$ cat config.mk
export PLATFORM = asap7
export DESIGN_NAME = render_frame_scheduler
export DESIGN_NICKNAME = d
export VERILOG_FILES = /design/src/rtl/render_frame_scheduler.sv
export SDC_FILE = /design/constraint.sdc
export NUM_CORES = 1
export LEC_CHECK = 0
export CORE_MARGIN = 1.2
export CORE_UTILIZATION = 45
export CORNER = BC
export DETAILED_ROUTE_END_ITERATION = 10
export DONT_BUFFER_PORTS = 1
export SYNTH_ARGS = -nofsm -noshare
export SYNTH_HDL_FRONTEND = slang
export SYNTH_SLANG_ARGS = --single-unit
$ cat constraint.sdc
# times in ps, capacitances in fF
create_clock -name clk -period 275 [get_ports clk]
set_clock_uncertainty 10 [all_clocks]
set_input_delay 55 -clock clk [delete_from_list [all_inputs] [get_ports clk]]
set_output_delay 55 -clock clk [all_outputs]
set_load 2 [all_outputs]
$ cat src/rtl/render_frame_scheduler.sv
// Frame sequencer for the pipelined torus renderer: lookahead coordinates,
// tear-free config commit at the vblank boundary, auto-rotation and frame status.
module render_frame_scheduler #(
    parameter int H_TOTAL   = 800,
    parameter int V_TOTAL   = 525,
    parameter int V_DISPLAY = 480,
    parameter int LEAD      = 4
) (
    input  logic        clk,
    input  logic        rst_n,
    input  logic [10:0] h_count,
    input  logic [9:0]  v_count,
    input  logic        cfg_valid,
    output logic        cfg_ready,
    input  logic [1:0]  cfg_scene,
    input  logic [15:0] cfg_angle,
    input  logic        auto_rotate,
    input  logic [15:0] rotate_step,
    output logic [10:0] render_h,
    output logic [9:0]  render_v,
    output logic [1:0]  scene_select,
    output logic [15:0] cam_angle,
    output logic        in_vblank,
    output logic        frame_start,
    output logic [7:0]  frame_count
);

    typedef enum logic [0:0] {ACTIVE, VBLANK} state_t;

    state_t      state_reg, state_next;
    logic [10:0] render_h_reg, render_h_next;
    logic [9:0]  render_v_reg, render_v_next;
    logic [9:0]  v_prev_reg;
    logic [1:0]  scene_reg, scene_next;
    logic [15:0] angle_reg, angle_next;
    logic [1:0]  shadow_scene_reg, shadow_scene_next;
    logic [15:0] shadow_angle_reg, shadow_angle_next;
    logic        pending_reg, pending_next;
    logic [7:0]  frame_count_reg, frame_count_next;
    logic        frame_start_reg, frame_start_next;
    logic        in_vblank_reg;

    logic [11:0] sum;
    logic [11:0] sum_wrap;
    logic [10:0] v_inc;
    logic        enter_vb;
    logic        enter_fr;
    logic        transfer;

    // Lookahead: a sum past the line end wraps onto the next line (and frame).
    always_comb begin
        sum           = {1'b0, h_count} + 12'(LEAD);
        sum_wrap      = sum - 12'(H_TOTAL);
        v_inc         = {1'b0, v_count} + 11'd1;
        render_h_next = sum[10:0];
        render_v_next = v_count;
        if (sum >= 12'(H_TOTAL)) begin
            render_h_next = sum_wrap[10:0];
            render_v_next = (v_inc == 11'(V_TOTAL)) ? 10'd0 : v_inc[9:0];
        end
    end

    // Edge detect on the line counter so multi-clock pixel cadences fire once.
    assign enter_vb = (v_count == 10'(V_DISPLAY)) && (v_prev_reg != 10'(V_DISPLAY));
    assign enter_fr = (v_count == 10'd0) && (v_prev_reg != 10'd0);
    assign transfer = cfg_valid && !pending_reg;

    always_comb begin
        state_next        = state_reg;
        scene_next        = scene_reg;
        angle_next        = angle_reg;
        shadow_scene_next = shadow_scene_reg;
        shadow_angle_next = shadow_angle_reg;
        pending_next      = pending_reg;
        frame_count_next  = frame_count_reg;
        frame_start_next  = 1'b0;

        // A transfer on the boundary clock only fills the shadow; it applies next frame.
        if (transfer) begin
            shadow_scene_next = cfg_scene;
            shadow_angle_next = cfg_angle;
            pending_next      = 1'b1;
        end

        case (state_reg)
            ACTIVE: begin
                if (enter_vb) begin
                    state_next       = VBLANK;
                    frame_count_next = frame_count_reg + 8'd1;
                    if (pending_reg) begin
                        scene_next   = shadow_scene_reg;
                        angle_next   = shadow_angle_reg;
                        pending_next = 1'b0;
                    end else if (auto_rotate) begin
                        angle_next = angle_reg + rotate_step;
                    end
                end
            end
            VBLANK: begin
                if (enter_fr) begin
                    state_next       = ACTIVE;
                    frame_start_next = 1'b1;
                end
            end
            default: state_next = ACTIVE;
        endcase
    end

    always_ff @(posedge clk or negedge rst_n) begin
        if (!rst_n) begin
            state_reg        <= ACTIVE;
            render_h_reg     <= '0;
            render_v_reg     <= '0;
            v_prev_reg       <= '0;
            scene_reg        <= '0;
            angle_reg        <= '0;
            shadow_scene_reg <= '0;
            shadow_angle_reg <= '0;
            pending_reg      <= 1'b0;
            frame_count_reg  <= '0;
            frame_start_reg  <= 1'b0;
            in_vblank_reg    <= 1'b0;
        end else begin
            state_reg        <= state_next;
            render_h_reg     <= render_h_next;
            render_v_reg     <= render_v_next;
            v_prev_reg       <= v_count;
            scene_reg        <= scene_next;
            angle_reg        <= angle_next;
            shadow_scene_reg <= shadow_scene_next;
            shadow_angle_reg <= shadow_angle_next;
            pending_reg      <= pending_next;
            frame_count_reg  <= frame_count_next;
            frame_start_reg  <= frame_start_next;
            in_vblank_reg    <= (state_next == VBLANK);
        end
    end

    assign cfg_ready    = !pending_reg;
    assign render_h     = render_h_reg;
    assign render_v     = render_v_reg;
    assign scene_select = scene_reg;
    assign cam_angle    = angle_reg;
    assign in_vblank    = in_vblank_reg;
    assign frame_start  = frame_start_reg;
    assign frame_count  = frame_count_reg;

endmodule
==> results list, run 1 <==
- Pin count of the biggest net entering global routing: 79
* Detailed-route vias per instance: 6.78
- Max-cap check violation count: 0
- Clock period minus worst slack: 269 ps
- Final slew viol count: 0
* Cell area after synthesis: 68.7 um2
- STA classifies the critical path startpoint as a register.
- After synthesis, the mean cell area works out to 0.140 um2.
- The routed design uses 720 um of M3 wire.
- Final worst-path cycle share: 97.9%
* Clock latency of the later-clocked register in the worst-skew pair: 49 ps
- In this run the remaining antenna-violating nets after routing total 0.
- Summed over all cells, the static leakage comes to 0.0443 uW.
- Initial core utilization: 45.9%
- Dominant register cell in the synthesized netlist: DFFASRHQNx1_ASAP7_75t_R
- Area grow syn2layout: 16.8%
- Synthesis produced a netlist whose cell count is 491.
- For this run, the number of Yosys warnings is 1.
* Setup repair after global routing missed its margin: no
* Final sum of negative setup slack: 0 ps
* Wire length on M2: 491 um
- IR analysis of the VDD net gives a maximum drop of 2.76 mV.
* Count of unique library cells instantiated by Yosys: 39
- Largest cells by area after synthesis: DFFASRHQNx1_ASAP7_75t_R 43%, AO21x1_ASAP7_75t_R 6.6%, XNOR2x2_ASAP7_75t_R 6.1%
- At the pin with the least slew margin, the transition time is 226 ps.
- In the final layout, flip-flops and latches occupy 29.6 um2.
* End-of-flow core utilization: 53.6%
* Clock Path Buffers: 2
- Proportion of register bits with asynchronous set or reset after synthesis: 100%
- The final route contains 4907 vias.
- Routed wire per std cell: 2.04 um
* Multi-input combinational cell area: 34.2 um2
- For the worst setup path, the data required time is 301 ps.
- Clock transition time at the flip-flop clock pins of the worst setup and hold paths: 20 ps
- Summed over all instances, the cell type with the most area after synthesis is DFFASRHQNx1_ASAP7_75t_R.
- Critical Path AT: 295 ps
- First-pass iteration count of the detailed router: 4
- Global routing used 8.54% of the available tracks across all layers.
* Antenna cell count: 0
- PortBufs: 0
- Pwr/cell area: 10100 nW/um2
* Residual overflow from global routing: 0
- Of the post-synthesis cell area, the dominant cell type holds 43.0%.
- Area enclosed by the die boundary: 218 um2
- The design draws 812 uW.
* 1st-iter DRT viols: 127
- Result of the run: finished clean
- In the routed design, unresolved DRC markers number 0.
- After synthesis the netlist holds a flip-flop and latch count of 78.
- Sort of element at the end of the critical path: register
* Number of cell rows: 45
- Setup violations remaining at the end of the flow were counted as 0.
* Fin nets: 689
- CTS placed an instance of BUFx4_ASAP7_75t_R at the clock tree root.
* Crit Path Max Fanout: 3
- IO Count: 109
* Fillcell total: 801
* Global-route wire length before repair: 2330 um
* Height of the chip: 14.8 um
- In this run the worst hold path is classified as in -> reg.
- The core region is 150 um2.
- The count of endpoints failing hold in the final timing report came to 0.
- Number of buffers created by CTS: 9
- After detailed routing, the total wire length is 1480 um.
- Number of levels the H-tree was split into: 3
* M4 routed WL: 178 um
* Die Wd: 14.8 um
- Sequential area share after synthesis: 43.0%
* Critical path class: reg -> reg
- The number of global-route vias before repair came to 4720.
* Maximum achievable frequency: 3710 MHz
* Half-perimeter wire length of the detailed placement result: 1080 um
- TritonCTS built the clock tree.
* TritonCTS sink count: 78
* Headroom to the max-slew limit: 29.5%
* Routability congestion estimate: 0.541
* Ratio of cells with drive above 1 in the final layout: 29.0%
[what timing repair did]
action,in CTS,in global routing
setup buffers,0,1
hold endpoints to repair,126,8
hold buffers,53,1
setup endpoints to repair,0,1
[cells by family after synthesis]
logic type	count (synthesis)	synth area share, %
other cells	1	0.0637
compound gates	120	19.0
buf+inv	95	7.13
fa+ha+maj	9	1.83
flops	78	43.0
simple gates	151	20.3
xor+xnor	37	8.66
[synth_stat cells (8+ instances only)]
master	number
DFFASRHQNx1_ASAP7_75t_R	78
AND4x1_ASAP7_75t_R	9
XNOR2x2_ASAP7_75t_R	26
OR4x1_ASAP7_75t_R	14
INVx1_ASAP7_75t_R	76
OR3x1_ASAP7_75t_R	9
OA21x2_ASAP7_75t_R	11
AOI21x1_ASAP7_75t_R	11
XOR2x2_ASAP7_75t_R	10
AO22x1_ASAP7_75t_R	11
NAND2x1_ASAP7_75t_R	26
AO21x1_ASAP7_75t_R	52
OAI21x1_ASAP7_75t_R	12
BUFx2_ASAP7_75t_R	12
AND3x1_ASAP7_75t_R	30
MAJx2_ASAP7_75t_R	8
AND2x2_ASAP7_75t_R	28
NOR2x1_ASAP7_75t_R	24
OA211x2_ASAP7_75t_R	8
[routing by layer]
layer	global-route usage, %	share of wire [%]
M3	17.5	49
M4	4.08	12
M6	0	0
M2	16.6	33
M5	3.55	6.0
M7	0	0
[final timing paths]
kind,from,endpoint,slack (ps),cells past startpoint
worst max-delay path,cam_angle[0],cam_angle[14],6,10
max in group asynchronous,rst_n,shadow_scene_reg[1],174,2
worst max register to register,cam_angle[0],cam_angle[14],6,10
worst min-delay path,h_count[10],render_h[10],4,2
worst min register to register,in_vblank,frame_start,34,1
min in group asynchronous,rst_n,cam_angle[5],7,2
[critical path, stage by stage (launching register included)]
cell and delay [ps]:
DFFASRHQNx1_ASAP7_75t_R 48, INVx2_ASAP7_75t_R 9, AND2x2_ASAP7_75t_R 17, FAx1_ASAP7_75t_R 18
MAJx2_ASAP7_75t_R 26, OR4x1_ASAP7_75t_R 33, AO21x1_ASAP7_75t_R 20, AO32x1_ASAP7_75t_R 22
XNOR2x2_ASAP7_75t_R 23, AO21x1_ASAP7_75t_R 13, AO22x1_ASAP7_75t_R 17
[area by class of cell]
class	count	share of cell area (%)
clock buffers	10	1.24
clock inverters	6	0.945
inverters	77	4.22
multi-input cells	317	42.6
flip-flops and latches	78	36.8
well taps	90	3.27
tie cells	78	4.25
repair buffers	68	6.63
[where the power goes]
part | leakage, uW | internal (uW) | total [uW] | switching (uW)
Clock | 0.00115 | 98.5 | 267 | 169
Combinational | 0.0340 | 84.7 | 175 | 90.3
Sequential | 0.00917 | 355 | 370 | 15.4
[through the flow]
step	worst slack, ps	instances	area, um2	hold slack, ps
finish	5.82	724	80.2	3.50
global route	0.925	724	80.2	0.612
CTS	3.18	722	80.1	1.66
detailed placement	4.69	653	74.4	30.8
global placement	6.04	653	74.4	31.5
floorplan	4.83	568	72.1	28.1
[cells in the final DEF, fill, tap and decap left out, types with 2 or more instances in the layout]
cell                     count
OAI21x1_ASAP7_75t_R         12
OR5x1_ASAP7_75t_R            2
OR2x2_ASAP7_75t_R            3
AOI21x1_ASAP7_75t_R         11
XNOR2x2_ASAP7_75t_R         26
OR3x1_ASAP7_75t_R            9
AND3x1_ASAP7_75t_R          30
AND2x2_ASAP7_75t_R          28
OAI22x1_ASAP7_75t_R          5
NAND3x1_ASAP7_75t_R          3
AOI22x1_ASAP7_75t_R          2
BUFx4_ASAP7_75t_R            9
BUFx3_ASAP7_75t_R           13
OA211x2_ASAP7_75t_R          8
AO22x1_ASAP7_75t_R          11
MAJx2_ASAP7_75t_R            8
NAND2x1_ASAP7_75t_R         26
INVx5_ASAP7_75t_R            2
AO32x1_ASAP7_75t_R           3
XOR2x2_ASAP7_75t_R          10
TIEHIx1_ASAP7_75t_R         78
INVx1_ASAP7_75t_R           76
INVx3_ASAP7_75t_R            2
DFFASRHQNx1_ASAP7_75t_R     78
AO21x1_ASAP7_75t_R          52
BUFx2_ASAP7_75t_R           54
AND4x1_ASAP7_75t_R           9
OR4x1_ASAP7_75t_R           14
NOR2x1_ASAP7_75t_R          24
OA21x2_ASAP7_75t_R          11
Note: power is estimated with default switching activity, not from simulation.
==> run 2: changes to the inputs <==
Settings changed: CORE_ASPECT_RATIO from default to 0.9.
==> run 2 against run 1 <==
Sequential power about the same. Register-to-register slack about the same. Hold slack improved by 1.3 ps. Final area increased by 0.33%. Largest cell class unchanged.
==> results list, run 2 (synthesis results as in run 1) <==
- Result of the run: finished clean (unchanged).
- DRC: 0 (unchanged)
- The data required time at the worst endpoint is 300 ps (was 301 ps).
* Origin of the worst min-delay path: h_count[8] (was h_count[10])
- Die Wd: 15.4 um (was 14.8 um)
- Worst slack, placed: 3.40 ps (was 4.69 ps)
* Worst reg2reg startpoint: cam_angle[0] (unchanged)
- The number of diodes is 0 (unchanged).
* Routability congestion estimate: 0.568 (was 0.541)
- The final number of setup-violating endpoints is 0 (unchanged).
- The number of global-route vias before repair was 4699 (was 4720).
- The pin slew with the least headroom to its limit came to 127 ps (was 226 ps).
- The leakage power total came to 0.0451 uW (was 0.0443 uW).
* Crit Path Max Fanout: 3 (unchanged)
* Cell type of the slowest stage on the worst timing path: DFFASRHQNx1_ASAP7_75t_R (unchanged)
- The site row count is 42 (was 45).
* Final routed wirelength across all metal layers: 1460 um (was 1480 um)
* Number of levels the H-tree was split into: 3 (unchanged)
- The final routed wire length divided by cell count came to 2.03 um (was 2.04 um).
* Clock Path Buffers: 2 (unchanged)
- Total count of hold-check failures in the final report: 0 (unchanged)
- The total area of sequential cells is 29.6 um2 (unchanged).
- The critical path class is reg -> reg (unchanged).
- Placed Instances: 647 (was 653)
- The final HPWL from detailed placement was 1080 um (about the same).
* Fin nets: 693 (was 689)
- Area enclosed by the die boundary: 218 um2 (about the same)
* Final sum of negative setup slack: 0 ps (unchanged)
- Sort of element at the end of the critical path: register (unchanged)
- Worst R2R Path Depth: 10 (unchanged)
* CP startpoint: cam_angle[0] (unchanged)
- Flop2flop setup slack: 6 ps (about the same)
- Std-Cell Core Area: 147 um2 (was 150 um2)
* Final standard cell count with taps included and fillers excluded: 722 (was 724)
- The number of violations reported at the end of detailed-routing iteration 0 was 131 (was 127).
- Slowest cell delay on critical path: 48 ps (about the same)
- The vertical extent of the die is 14.1 um (was 14.8 um).
* Global-route wire length before repair: 2340 um (was 2330 um)
- GRT Total Usage: 8.33% (was 8.54%)
- Commonest cells after routing, fill and taps aside: 78 x DFFASRHQNx1_ASAP7_75t_R, 78 x TIEHIx1_ASAP7_75t_R, 76 x INVx1_ASAP7_75t_R, 55 x BUFx2_ASAP7_75t_R, 51 x AO21x1_ASAP7_75t_R (was 78 x DFFASRHQNx1_ASAP7_75t_R, 78 x TIEHIx1_ASAP7_75t_R, 76 x INVx1_ASAP7_75t_R, 54 x BUFx2_ASAP7_75t_R, 52 x AO21x1_ASAP7_75t_R).
- The cell seen most often among critical-path stages is AO21x1_ASAP7_75t_R (unchanged).
* Max-cap check violation count: 0 (unchanged)
* IO Count: 109 (unchanged)
- Pin count of the biggest net entering global routing: 79 (unchanged)
* First-pass iteration count of the detailed router: 2 (was 4)
* Number of buffers created by CTS: 9 (unchanged)
* TritonCTS sink count: 78 (unchanged)
- The clock transition time at the flip-flop clock pins of the worst setup and hold paths is 19 ps (was 20 ps).
* Reg-to-Reg End: cam_angle[14] (unchanged)
- The hold path depth came to 2 (unchanged).
- Setup repair after global routing missed its margin: no (unchanged).
- The via count was 4902 (was 4907).
- The core utilization of the finished layout is 54.8% (was 53.6%).
- The root cell of the clock tree is BUFx4_ASAP7_75t_R (unchanged).
- The final cycle utilization of the critical path is 97.9% (about the same).
- Pwr/cell area: 10400 nW/um2 (was 10100 nW/um2)
- Critical Path AT: 294 ps (was 295 ps)
- Headroom to the max-slew limit: 60.3% (was 29.5%)
* Family with the most delay on the worst path: compound AO/OA/AOI/OAI gates (unchanged)
* Residual overflow from global routing: 0 (unchanged)
- The combined buffer and inverter count along the critical path is 1 (unchanged).
- Final slew viol count: 0 (unchanged)
- The time the worst path needs with I/O delays and setup was 269 ps (about the same).
- Clock latency of the later-clocked register in the worst-skew pair: 48 ps (was 49 ps)
* PortBufs: 0 (unchanged)
- The fill cell instance count of the final layout is 787 (was 801).
- Worst Hold Path EP: render_h[9] (was render_h[10])
* Area grow syn2layout: 17.2% (was 16.8%)
- Peak supply drop: 4.07 mV (was 2.76 mV)
* Detailed-route vias per instance: 6.79 (was 6.78)
- The path category of the worst min-delay check was in -> reg (unchanged).
- Cell Chain, Critical Path: INVx2 > AND2x4 > FAx1 > MAJx2 > OR4x1 > AO21x1 > AO32x1 > XNOR2x2 > AO21x1 > AO22x1 (was INVx2 > AND2x2 > FAx1 > MAJx2 > OR4x1 > AO21x1 > AO32x1 > XNOR2x2 > AO21x1 > AO22x1)
- Multi-input combinational cell area: 34.3 um2 (was 34.2 um2)
- Initial core utilization: 46.7% (was 45.9%)
* Maximum achievable frequency: 3710 MHz (about the same)
- Post-route antenna net violation count: 0 (unchanged)
- The startpoint type of the worst setup path is a register (unchanged).
- Ratio of cells with drive above 1 in the final layout: 29.6% (was 29.0%)
- The CTS tree was done (unchanged).
* Setup slack after layout: 5.66 ps (was 5.82 ps)
==> run 2: changes by cell type in the layout (fill, tap and decap cells not counted), sizes merged <==
cell	delta
CKINVDC	-1
INV	-1
BUF	+6
==> run 2: metrics by stage <==
step | power, uW | hold slack, ps | instance area, um2
after floorplan | 514 | 28.1 | 72.1
after global placement | 523 | 34.0 | 74.2
after detailed placement | 525 | 33.8 | 74.2
after CTS | 843 | 0.0764 | 80.0
after global routing | 868 | 1.20 | 80.5
final | 840 | 4.79 | 80.5
==> run 2: worst max path at each step <==
stage,to,slack (ps),cells past startpoint
final,cam_angle[14],6,10
after global routing,cam_angle[14],0.3,10
after CTS,cam_angle[14],2,10
after detailed placement,cam_angle[14],3,9
after global placement,cam_angle[14],4,9
after floorplan,cam_angle[14],5,10
==> run 2: area by class of cell <==
cell class | instances | share of cell area, %
Sequential cell | 78 | 36.7
Multi-Input combinational cell | 317 | 42.6
Timing Repair Buffer | 72 | 7.01
Tie cell | 78 | 4.24
Tap cell | 84 | 3.04
Inverter | 77 | 4.20
Clock buffer | 12 | 1.79
Clock inverter | 4 | 0.435
==> run 2: what timing repair did <==
action	CTS	global route
hold buffers	53	3
hold endpoints to repair	124	5
setup endpoints to repair	0	3
setup buffers	0	3
==> run 2: power by group <==
group	switching, uW	internal (uW)	total [uW]
clock	158	137	294
sequential	15.6	354	370
combinational	89.9	85.5	175
==> run 2: layer usage <==
metal | track usage, % | up-vias | routed length (um) | share of wire [%]
M1 | - | 1844 | - | -
M2 | 17.8 | 2699 | 551 | 38
M3 | 15.9 | 297 | 662 | 45
M4 | 4.50 | 62 | 168 | 11
M5 | 2.77 | 0 | 81 | 5.5
M6 | 0 | 0 | 0 | 0
M7 | 0 | - | 0 | 0
==> run 3: changes to the inputs <==
Settings changed: HOLD_SLACK_MARGIN from default to 10.0.
==> run 3 against run 2 <==
Routed wire length up 2.4%. Utilization up 1.9 points. Non-clock buffer count up 38. Combinational power up 9%. Total power up 1.7%. First-iteration DRC count up 9.2%. Final cell count up 5.3%. Highest routed layer unchanged. Largest power group unchanged.
==> results list, run 3 (synthesis results as in run 1) <==
- The maximum level of the CTS H-tree is 3 (unchanged).
* Fin nets: 731 (was 693)
* 1st-iter DRT viols: 143 (was 131)
- Slowest cell delay on critical path: 48 ps (about the same)
- Critical path required time: 300 ps (about the same)
* Fillcell total: 795 (was 787)
- The final routed wire length divided by cell count was 1.97 um (was 2.03 um).
* Worst Max-Slew Pin Slew: 135 ps (was 127 ps)
- The number of diodes is 0 (unchanged).
- The worst-case vdd ir drop came to 4.11 mV (was 4.07 mV).
- The TritonCTS buffer count is 9 (unchanged).
- Maximum achievable frequency: 3710 MHz (about the same)
- Wire length on M2: 555 um (was 551 um)
- TritonCTS sink count: 78 (unchanged)
- The wire length on M4 is 171 um (was 168 um).
- Headroom to the max-slew limit: 57.8% (was 60.3%)
* Area grow syn2layout: 21.2% (was 17.2%)
* Final routed wirelength across all metal layers: 1500 um (was 1460 um)
* Critical path class: reg -> reg (unchanged)
- CTS tree: done (unchanged)
- The combined buffer and inverter count along the critical path was 1 (unchanged).
* Max-cap check violation count: 0 (unchanged)
- The path category of the worst min-delay check is in -> reg (unchanged).
- The average via count per standard cell came to 6.70 (was 6.79).
- The overall fraction of global-route tracks in use came to 8.58% (was 8.33%).
- The final cycle utilization of the critical path was 98.1% (was 97.9%).
* Clock Path Buffers: 2 (unchanged)
- Routability congestion estimate: 0.568 (unchanged)
- Leaving out fill and tap cells, the most frequent cell in the layout is BUFx2_ASAP7_75t_R.
* Number of cell rows: 42 (unchanged)
- Cell Chain, Critical Path: INVx2 > AND2x4 > FAx1 > MAJx2 > OR4x1 > AO21x1 > AO32x1 > XNOR2x2 > AO21x1 > AO22x1 (unchanged)
- The clock transition time at the flip-flop clock pins of the worst setup and hold paths was 19 ps (about the same).
- IO Count: 109 (unchanged)
* Clock latency of the later-clocked register in the worst-skew pair: 48 ps (about the same)
- Half-perimeter wire length of the detailed placement result: 1080 um (unchanged)
* Pin count of the biggest net entering global routing: 79 (unchanged)
- Post-route antenna net violation count: 0 (unchanged)
- DRC: 0 (unchanged)
* Via count of the first global-routing pass: 4896 (was 4699)
- CP startpoint: cam_angle[0] (unchanged)
* Sort of element at the end of the critical path: register (unchanged)
- Final slew viol count: 0 (unchanged)
- Worst reg2reg startpoint: cam_angle[0] (unchanged)
- Result of the run: finished clean (unchanged).
- The worst setup slack before clock tree synthesis is 3.40 ps (unchanged).
* Buffer type at the clock tree root: BUFx4_ASAP7_75t_R (unchanged)
* First-pass iteration count of the detailed router: 4 (was 2)
- Commonest cells after routing, fill and taps aside: 93 x BUFx2_ASAP7_75t_R, 78 x DFFASRHQNx1_ASAP7_75t_R, 78 x TIEHIx1_ASAP7_75t_R, 76 x INVx1_ASAP7_75t_R, 51 x AO21x1_ASAP7_75t_R (was 78 x DFFASRHQNx1_ASAP7_75t_R, 78 x TIEHIx1_ASAP7_75t_R, 76 x INVx1_ASAP7_75t_R, 55 x BUFx2_ASAP7_75t_R, 51 x AO21x1_ASAP7_75t_R)
* Origin of the worst min-delay path: v_count[9] (was h_count[8])
- The worst setup slack after layout was 5.14 ps (was 5.66 ps).
- The time the worst path needs with I/O delays and setup is 270 ps (was 269 ps).
- Via count: 5093 (was 4902)
- The top routing layer in use was M5 (unchanged).
* M3 wire len: 697 um (was 662 um)
- The kind of cell with the highest combined delay on the critical path was compound AO/OA/AOI/OAI gates (unchanged).
- The leakage power total came to 0.0477 uW (was 0.0451 uW).
- Critical Path AT: 295 ps (was 294 ps)
- Ratio of cells with drive above 1 in the final layout: 33.6% (was 29.6%)
- The largest driver fanout on the critical path was 3 (unchanged).
* Pwr/cell area: 10300 nW/um2 (was 10400 nW/um2)
- Residual overflow from global routing: 0 (unchanged)
- The cell seen most often among critical-path stages is AO21x1_ASAP7_75t_R (unchanged).
* Cell type of the slowest stage on the worst timing path: DFFASRHQNx1_ASAP7_75t_R (unchanged)
- The global-route wire length before repair is 2420 um (was 2340 um).
* Number of setup violations in the final report: 0 (unchanged)
- The core region area was 147 um2 (unchanged).
- Die Wd: 15.4 um (unchanged)
- The total power after layout came to 854 uW (was 840 uW).
* Total count of hold-check failures in the final report: 0 (unchanged)
- The startpoint type of the worst setup path was a register (unchanged).
- The die footprint came to 218 um2 (unchanged).
- The initial core utilization was 46.7% (unchanged).
- The count of input and output buffers is 0 (unchanged).
- Height of the chip: 14.1 um (unchanged)
## run 3: layout make-up
cell class                      instances  area (um2)  area share [%]
Timing Repair Buffer                  110        8.41            10.1
Tie cell                               78        3.41            4.10
Inverter                               77        3.38            4.06
Tap cell                               84        2.45            2.94
Clock inverter                          4       0.350           0.420
Clock buffer                           12        1.44            1.73
Multi-Input combinational cell        317        34.3            41.1
Sequential cell                        78        29.6            35.5
## run 3: worst register-to-register path, stage delays in order (launching register included)
cell                     delay (ps)
DFFASRHQNx1_ASAP7_75t_R          48
INVx2_ASAP7_75t_R                10
AND2x4_ASAP7_75t_R               15
FAx1_ASAP7_75t_R                 17
MAJx2_ASAP7_75t_R                26
OR4x1_ASAP7_75t_R                34
AO21x1_ASAP7_75t_R               21
AO32x1_ASAP7_75t_R               22
XNOR2x2_ASAP7_75t_R              23
AO21x1_ASAP7_75t_R               14
AO22x1_ASAP7_75t_R               17
## run 3: final timing paths
path	end	slack [ps]	cells after the start
min in group asynchronous	shadow_angle_reg[10]	14	2
min	render_v[9]	13	3
max reg2reg	cam_angle[14]	5	10
max in group asynchronous	shadow_angle_reg[1]	196	2
max	cam_angle[14]	5	10
min reg2reg	frame_start	33	1
## run 3: routing by layer
layer	vias to the layer above	global-route usage, %
M6	0	0
M7	-	0
M3	316	16.9
M1	1920	-
M2	2799	18.2
M5	0	2.60
M4	58	4.45
## run 3: timing repair
item / in CTS / in global routing
hold buffers: 87 / 7
setup buffers: 0 / 3
setup endpoints to repair: 0 / 3
hold endpoints to repair: 128 / 8
## run 3: stage by stage
| stage | cells | util, % | hold slack (ps) | setup TNS [ps] | area, um2 |
|---|---|---|---|---|---|
| floorplan | 568 | - | 28.1 | 0 | 72.1 |
| global placement | 647 | 50.5 | 34.0 | 0 | 74.2 |
| detailed placement | 647 | 50.5 | 33.8 | 0 | 74.2 |
| CTS | 750 | 56.1 | 10.0 | 0 | 82.4 |
| global route | 760 | 56.7 | 10.2 | -0.368 | 83.3 |
| finish | 760 | 56.7 | 13.3 | 0 | 83.3 |
## run 3: where the power goes
| group | total [uW] | switching (uW) | leakage, uW | internal (uW) |
|---|---|---|---|---|
| sequential | 370 | 15.7 | 0.00917 | 354 |
| combinational | 190 | 94.5 | 0.0371 | 95.0 |
| clock | 294 | 158 | 0.00140 | 137 |
| total | 854 | 268 | 0.0477 | 586 |
